## src/rtl/ms_tick_bcd_counter.sv

```systemverilog
// Millisecond BCD accumulator with a run/pause/clear controller, fed by the 1 ms prescaler tick.
// Optional lap-freeze display hold is enabled by defining MS_COUNTER_LAP_EN.

module ms_tick_bcd_counter #(
    parameter int NDIG = 4,
    parameter bit WRAP = 1'b0
) (
    input  logic              CLK,
    input  logic              RST,
    input  logic              TICK,
    input  logic              START,
    input  logic              STOP,
    input  logic              CLR,
`ifdef MS_COUNTER_LAP_EN
    input  logic              LAP,
    output logic              LAPPED,
`endif
    output logic [4*NDIG-1:0] BCD,
    output logic              RUNNING,
    output logic              OVF
);

    localparam int W = 4 * NDIG;

    typedef enum logic [1:0] {
        IDLE  = 2'd0,
        RUN   = 2'd1,
        PAUSE = 2'd2
    } state_t;

    state_t         state_q;
    state_t         state_d;
    logic [W-1:0]   count_q;
    logic [W-1:0]   count_d;
    logic [W-1:0]   count_inc;
    logic           all_nines;
    logic           tick_run;
    logic           ovf_q;
    logic           ovf_d;
    logic           running_q;

    // Ripple-carry BCD increment; a carry surviving the top digit means the count was all nines.
    always_comb begin : incrementer
        logic carry;
        carry     = 1'b1;
        count_inc = count_q;
        for (int i = 0; i < NDIG; i++) begin
            if (carry) begin
                if (count_q[4*i +: 4] == 4'd9) begin
                    count_inc[4*i +: 4] = 4'd0;
                end else begin
                    count_inc[4*i +: 4] = count_q[4*i +: 4] + 4'd1;
                    carry               = 1'b0;
                end
            end
        end
        all_nines = carry;
    end

    assign tick_run = (state_q == RUN) && TICK;

    always_comb begin
        state_d = state_q;
        count_d = count_q;
        ovf_d   = ovf_q;
        if (CLR) begin
            state_d = IDLE;
            count_d = '0;
            ovf_d   = 1'b0;
        end else begin
            if (tick_run) begin
                if (all_nines) begin
                    ovf_d = 1'b1;
                    if (WRAP) begin
                        count_d = '0;
                    end else begin
                        state_d = PAUSE;
                    end
                end else begin
                    count_d = count_inc;
                end
            end
            // A tick in the START cycle is not counted because tick_run looks at the old state.
            if (STOP && (state_q == RUN)) begin
                state_d = PAUSE;
            end else if (START && (state_q != RUN)) begin
                state_d = RUN;
            end
        end
    end

    always_ff @(posedge CLK or posedge RST) begin
        if (RST) begin
            state_q   <= IDLE;
            count_q   <= '0;
            ovf_q     <= 1'b0;
            running_q <= 1'b0;
        end else begin
            state_q   <= state_d;
            count_q   <= count_d;
            ovf_q     <= ovf_d;
            running_q <= (state_d == RUN);
        end
    end

    assign RUNNING = running_q;
    assign OVF     = ovf_q;

`ifdef MS_COUNTER_LAP_EN
    logic         lap_q;
    logic         lap_d;
    logic [W-1:0] disp_q;
    logic [W-1:0] disp_d;

    // The display register follows the live count except while a lap freeze is held.
    always_comb begin
        lap_d = lap_q;
        if (lap_q) begin
            if (LAP || STOP || CLR) begin
                lap_d = 1'b0;
            end
        end else if (LAP && (state_q == RUN) && !STOP && !CLR) begin
            lap_d = 1'b1;
        end
        disp_d = (lap_q && lap_d) ? disp_q : count_d;
    end

    always_ff @(posedge CLK or posedge RST) begin
        if (RST) begin
            lap_q  <= 1'b0;
            disp_q <= '0;
        end else begin
            lap_q  <= lap_d;
            disp_q <= disp_d;
        end
    end

    assign BCD    = disp_q;
    assign LAPPED = lap_q;
`else
    assign BCD = count_q;
`endif

endmodule

```

## config.mk

```make
export PLATFORM = asap7
export DESIGN_NAME = ms_tick_bcd_counter
export DESIGN_NICKNAME = d
export VERILOG_FILES = /design/src/rtl/ms_tick_bcd_counter.sv
export SDC_FILE = /design/constraint.sdc
export NUM_CORES = 1
export LEC_CHECK = 0
export BUFFER_PORTS_ARGS = -buffer_cell BUFx3_ASAP7_75t_R
export CORE_ASPECT_RATIO = 2
export CORE_MARGIN = 2
export CORE_UTILIZATION = 54
export CORNER = WC
export CTS_CLUSTER_SIZE = 30
export DETAILED_ROUTE_END_ITERATION = 8
export GPL_ROUTABILITY_DRIVEN = 1
export MAX_ROUTING_LAYER = M5
export PLACE_DENSITY_LB_ADDON = 0.1
export SLEW_MARGIN = 40
export SYNTH_ARGS = -nofsm -noshare
export SYNTH_HDL_FRONTEND = slang
export SYNTH_SLANG_ARGS = --single-unit
```

## constraint.sdc

```tcl
# times in ps, capacitances in fF
create_clock -name CLK -period 500 [get_ports CLK]
set_input_delay 75 -clock CLK [delete_from_list [all_inputs] [get_ports CLK]]
set_output_delay 75 -clock CLK [all_outputs]
set_load 10 [all_outputs]
```

==> results of run 1 <==
synth_stat cells (2+ instances only):
cell type,number
OA211x2,6
OAI21x1,4
NAND2x1,8
NOR2x1,4
AO21x1,6
OR4x1,5
AND5x1,2
AND3x1,6
OR5x1,4
INVx1,24
OA21x2,5
AOI21x1,9
OR2x2,2
OR3x1,10
DFFASRHQNx1,20
AND2x2,6
BUFx3,3
OR4x2,3
AND4x1,6
BUFx6f,4
power groups by stage:
stage / Sequential (uW) / Combinational (uW) / Clock, uW
floorplan: 26.2 / 14.0 / 0
global placement: 26.3 / 16.4 / 0
detailed placement: 26.3 / 16.6 / 0
CTS: 25.6 / 16.7 / 21.9
global route: 25.7 / 17.4 / 23.3
finish: 25.6 / 16.7 / 21.8
placed cells by master (no fill, tap or decap):
master	n
OR4x1	5
OAI21x1	4
DFFASRHQNx1	20
INVx1	23
BUFx3	23
AO31x2	1
INVx2	1
OR5x1	4
AOI211x1	1
AND5x1	2
OA21x2	5
AO32x1	1
TIEHIx1	20
XNOR2x2	1
AOI21x1	9
AO21x1	6
OR2x2	2
BUFx2	9
BUFx8	1
OA211x2	6
OA31x2	1
NOR3x1	1
AND3x1	6
OR3x1	10
NAND2x1	8
AO221x2	1
AND2x2	6
AND4x1	6
OR4x2	3
NOR2x1	4
area by class of cell:
| class | count | area (um^2) |
|---|---|---|
| Clock buffer | 4 | 0.3937 |
| Fill cell | 207 | 9.769 |
| Inverter | 24 | 1.064 |
| Multi-Input combinational cell | 93 | 9.798 |
| Sequential cell | 20 | 7.582 |
| Tap cell | 60 | 1.750 |
| Tie cell | 20 | 0.8748 |
| Timing Repair Buffer | 29 | 2.449 |
per-layer routing:
metal | GRT usage [%] | vias up | wire length [um]
M4 | 1.709 | 18 | 30
M1 | - | 583 | -
M5 | 1.919 | 0 | 12
M6 | - | 0 | 0
M7 | - | - | 0
M2 | 8.813 | 820 | 128
M3 | 11.87 | 66 | 240
cells by family (layout without fill, tap and decap cells):
logic type / after synthesis / after routing
and+or+nand+nor: 57 / 57
buffers and inverters: 34 / 57
other: 1 / 20
AOI/OAI and AO/OA: 35 / 35
xor gates and xnor gates: 1 / 1
DFF: 20 / 20
stage by stage:
step	std cells	setup WS [ps]
global placement	246	57.87
floorplan	167	0.7704
CTS	250	47.56
detailed placement	246	55.36
finish	250	46.92
global route	250	35.22
final timing paths:
kind / slack [ps] / endpoint / start / cells after the start
worst max register to register: 47 / BCD[13]$_DFFE_PP0P_ / BCD[10]$_DFFE_PP0P_ / 5
min in group CLK: 29 / OVF$_DFFE_PP0P_ / CLR / 2
worst min-delay path: 21 / BCD[1]$_DFFE_PP0P_ / RST / 2
worst max-delay path: 47 / BCD[13]$_DFFE_PP0P_ / BCD[10]$_DFFE_PP0P_ / 5
max in group asynchronous: 438 / BCD[15]$_DFFE_PP0P_ / RST / 2
worst min register to register: 85 / OVF$_DFFE_PP0P_ / OVF$_DFFE_PP0P_ / 1
registers in the layout, indices dropped and copies added (netlist names):
signal and cells:
state_q 2, RUNNING 1, OVF 1, BCD 16
critical path, delay by kind of cell, from the launching register on:
| family | cells | cell delay [ps] |
|---|---|---|
| and+or+nand+nor | 3 | 239 |
| DFF | 1 | 123 |
| buffers and inverters | 1 | 41 |
| AOI/OAI and AO/OA | 1 | 20 |
==> impl_metrics.json, run 1 <==
{
  "start_util_pct": 58.22,
  "clkPwrFrac_pct": 34.1,
  "detail-route-antenna-nets": 0,
  "synthSimpleGateAreaFrac_pct": 27.96,
  "die_w_um": 8.261,
  "cp-start-kind": "register",
  "max-cap-violations": 0,
  "placed_area_um2": 23.52,
  "clock_sinks": 20,
  "setup_tns_ps": 0,
  "grt_max_degree": 21,
  "worst_pin_slew_ps": 145.1,
  "synth_cell_type_count": 31,
  "cp-end-kind": "register",
  "slew_viol_final": 0,
  "synth-seq-cells": 20,
  "rows": 30,
  "worst_hold_slack_ps": 21.42,
  "root_buffer": "BUFx2",
  "drive_gt1_share_pct": 31.58,
  "hold_viol": 0,
  "crit_path_max_fanout": 5,
  "hold_buffers": 0,
  "power_uw": 64.07,
  "cpPeakStageDelay_ps": 123,
  "routed_wl_um": 412,
  "p_int_uw": 39.13,
  "status": "finished clean",
  "firstDrtPassIters": 4,
  "cp.required_ps": 541,
  "arrival_ps": 495,
  "core_um2": 33.68,
  "crit_chain": "INVx1 > OR4x1 > OR5x1 > OR3x1 > AOI21x1",
  "seq_area_frac_synth_pct": 38.66,
  "grt_pass1_wl_um": 678,
  "post-cts-setup-buffer-count": 0,
  "gp_congestion": 0.6092,
  "cts.repair.resized": 0,
  "period_share_pct": 90.62,
  "grt_setup_unrepaired": "false",
  "synth_warnings": 1,
  "crit_slowest_cell": "DFFASRHQNx1",
  "synthCells": 148,
  "slew-limit-headroom_pct": 54.66,
  "p_leak_uw": 0.2674,
  "drcViolationCount": 0,
  "synthTopCellsByArea": "DFFASRHQNx1, AOI21x1, INVx1",
  "gr-total-overflow": 0,
  "io_pins": 24,
  "numPortBuffers": 23,
  "combPwrFrac_pct": 26.0,
  "syn2layout_area_growth_pct": 21.93,
  "fmax_ghz": 2.207,
  "p_sw_share_pct": 38.52,
  "seq_power_share_pct": 39.9,
  "async_reset_ff_share_pct": 100.0,
  "synth_compound_area_share_pct": 21.19,
  "final_area_um2": 23.91,
  "final-setup-viol-count": 0,
  "wire_per_inst_um": 1.648,
  "die_area_um2": 103.4,
  "synth-xor-area-share_pct": 0.8178,
  "clock_latency_ps": 71,
  "numCtsBuffers": 3,
  "cts_tree": "built",
  "skew_ps": 7.260,
  "crit_type": "register to register",
  "die_h_um": 12.52,
  "synth_adder_area_share_pct": 0,
  "fin_nets": 197,
  "antenna_cells": 0,
  "grt_pass1_vias": 1460,
  "clock_path_buffers": 2,
  "dp_hpwl_um": 332.4,
  "drt_iter0_markers": 51,
  "p_sw_uw": 24.68,
  "avgSynthCellArea_um2": 0.1325,
  "htreeDepth": 1,
  "synth_area_um2": 19.61,
  "synth_top_area_share_pct": 38.66,
  "p_per_area_nw_per_um2": 2680,
  "synth_comb_area_leader": "simple AND/OR/NAND/NOR gates",
  "clkTransAtPathRegs_ps": 56,
  "synth_top_area_cell": "DFFASRHQNx1",
  "ir_drop_mv": 1.300,
  "num_vias": 1487,
  "grt_use_total_pct": 6.600,
  "via_per_inst": 5.948,
  "synthFlopType": "DFFASRHQNx1",
  "final_util_pct": 71.00,
  "hold_path_class": "primary input to asynchronous set/reset pin",
  "min_period_ps": 453.1
}
(Power assumes the default switching activity.)
==> run 2: changes to the inputs <==
CORE_UTILIZATION = 51   (was 54)
SKIP_CTS_REPAIR_TIMING = 1   (was not set)
clock period = 380 ps   (was 500 ps; I/O delays follow)
==> impl_metrics.json, run 2 (same netlist as run 1, synthesis figures left out) <==
{
  "placed_area_um2": 27.06,
  "hold_path_class": "primary input to asynchronous set/reset pin",
  "worst_pin_slew_ps": 132.3,
  "largest_reg_flops": 16,
  "status": "complete, but fails checks",
  "cpLargestDelayFamily": "simple AND/OR/NAND/NOR gates",
  "violations": "negative setup slack",
  "cts_tree": "built",
  "final-seq-area_um2": 7.582,
  "root_buffer": "BUFx2",
  "fillers": 187,
  "clock_path_buffers": 2,
  "hold_viol": 0,
  "highest_layer": "M5",
  "p_sw_share_pct": 39.99,
  "final_area_um2": 28.49,
  "numCtsBuffers": 3,
  "die_area_um2": 107.0,
  "antenna_cells": 0,
  "wl_m4_um": 30,
  "routed_wl_um": 457,
  "slew-limit-headroom_pct": 58.66,
  "dr_wl_m3_um": 276,
  "cp-start-kind": "register",
  "final_cell_mix": "BUFx2, BUFx3, DFFASRHQNx1, TIEHIx1, INVx1",
  "gp_congestion": 0.6454,
  "grt_max_degree": 21,
  "slew_viol_final": 0,
  "drt_iter0_markers": 47,
  "detail-route-antenna-nets": 0,
  "clkTransAtPathRegs_ps": 51,
  "crit_slowest_cell": "DFFASRHQNx1",
  "max-cap-violations": 0,
  "htreeDepth": 1,
  "clkPwrFrac_pct": 25.1,
  "grt_pass1_vias": 1687,
  "start_util_pct": 54.23,
  "drive_gt1_share_pct": 53.09,
  "p_sw_uw": 32.66,
  "io_pins": 24,
  "combPwrFrac_pct": 34.5,
  "p_per_area_nw_per_um2": 2867,
  "p_int_uw": 48.63,
  "clock_sinks": 20,
  "cp_common_cell": "OR5x1",
  "skew_ps": 6.688,
  "syn2layout_area_growth_pct": 45.28,
  "clock_latency_ps": 69,
  "grt_pass1_wl_um": 743,
  "period_share_pct": 111.5,
  "grt_setup_unrepaired": "true",
  "num_vias": 1713,
  "multi_input_area_um2": 10.00,
  "rows": 31,
  "core_um2": 36.16,
  "grt_use_total_pct": 6.836,
  "p_leak_uw": 0.3887,
  "firstDrtPassIters": 4,
  "die_h_um": 12.77,
  "final_util_pct": 78.79,
  "m2_length_um": 136,
  "final_common_cell": "BUFx2",
  "cp-end-kind": "register",
  "seq_power_share_pct": 40.4,
  "arrival_ps": 462,
  "crit_type": "register to register",
  "crit_path_max_fanout": 6,
  "fin_nets": 251,
  "numPortBuffers": 23,
  "worst_slack_ps": -43.85,
  "via_per_inst": 5.616,
  "gr-total-overflow": 0,
  "final-setup-viol-count": 19,
  "wire_per_inst_um": 1.498,
  "crit_chain": "OR2x2 > OR5x1 > OR5x1 > OR3x1 > AOI21x1",
  "crit_buf_inv": 0,
  "ir_drop_mv": 0.9994,
  "fmax_ghz": 2.359,
  "drcViolationCount": 0,
  "cpPeakStageDelay_ps": 101,
  "min_period_ps": 423.8,
  "die_w_um": 8.384,
  "dp_hpwl_um": 369.2,
  "cp.required_ps": 418
}
==> run 2: cell count changes in the layout (fill, tap and decap cells not counted), sizes merged <==
cell / previous run / this run
BUF: 33 / 86
==> run 2: worst paths after layout <==
| path | slack [ps] | cells after the start | from | to |
|---|---|---|---|---|
| max | -44 | 5 | BCD[0]$_DFFE_PP0P_ | BCD[13]$_DFFE_PP0P_ |
| min | 6 | 2 | RST | BCD[8]$_DFFE_PP0P_ |
| max reg2reg | -44 | 5 | BCD[0]$_DFFE_PP0P_ | BCD[13]$_DFFE_PP0P_ |
| min reg2reg | 86 | 1 | OVF$_DFFE_PP0P_ | OVF$_DFFE_PP0P_ |
| max in group asynchronous | 335 | 2 | RST | BCD[14]$_DFFE_PP0P_ |
| min in group CLK | 17 | 3 | START | state_q[1]$_DFF_PP0_ |
==> run 2: per-stage QoR <==
| stage | std cells | setup TNS [ps] | total power, uW | setup slack, ps | hold WS, ps |
|---|---|---|---|---|---|
| floorplan | 167 | -994.7 | 53.32 | -77.31 | 71.99 |
| global placement | 291 | -328.5 | 60.48 | -41.82 | 84.22 |
| detailed placement | 291 | -367.2 | 60.88 | -48.11 | 87.87 |
| CTS | 294 | -489.7 | 80.68 | -57.48 | 6.504 |
| global route | 305 | -510.3 | 85.00 | -52.83 | 5.584 |
| finish | 305 | -324.7 | 81.68 | -43.85 | 5.940 |
==> run 2: power by group through the flow <==
stage               Combinational, uW  Clock (uW)  Sequential (uW)
floorplan                        18.5           0             34.8
global placement                 26.5           0             33.9
detailed placement               26.9           0             34.0
CTS                              27.0        20.7             33.0
global route                     29.4        22.5             33.1
finish                           28.2        20.5             33.0
==> run 2: area by class of cell <==
class | count | area share [%]
timing repair buffer | 83 | 23.49
multi-input combinational | 93 | 35.11
clock buffer | 3 | 0.7677
tap | 62 | 6.346
tie | 20 | 3.071
sequential | 20 | 26.61
inverter | 24 | 4.606
==> run 2: routing by layer <==
| metal | global-route usage, % | vias to the layer above |
|---|---|---|
| M1 | - | 690 |
| M2 | 8.712 | 930 |
| M3 | 13.05 | 74 |
| M4 | 1.558 | 19 |
| M5 | 1.562 | 0 |
| M6 | - | 0 |
| M7 | - | - |
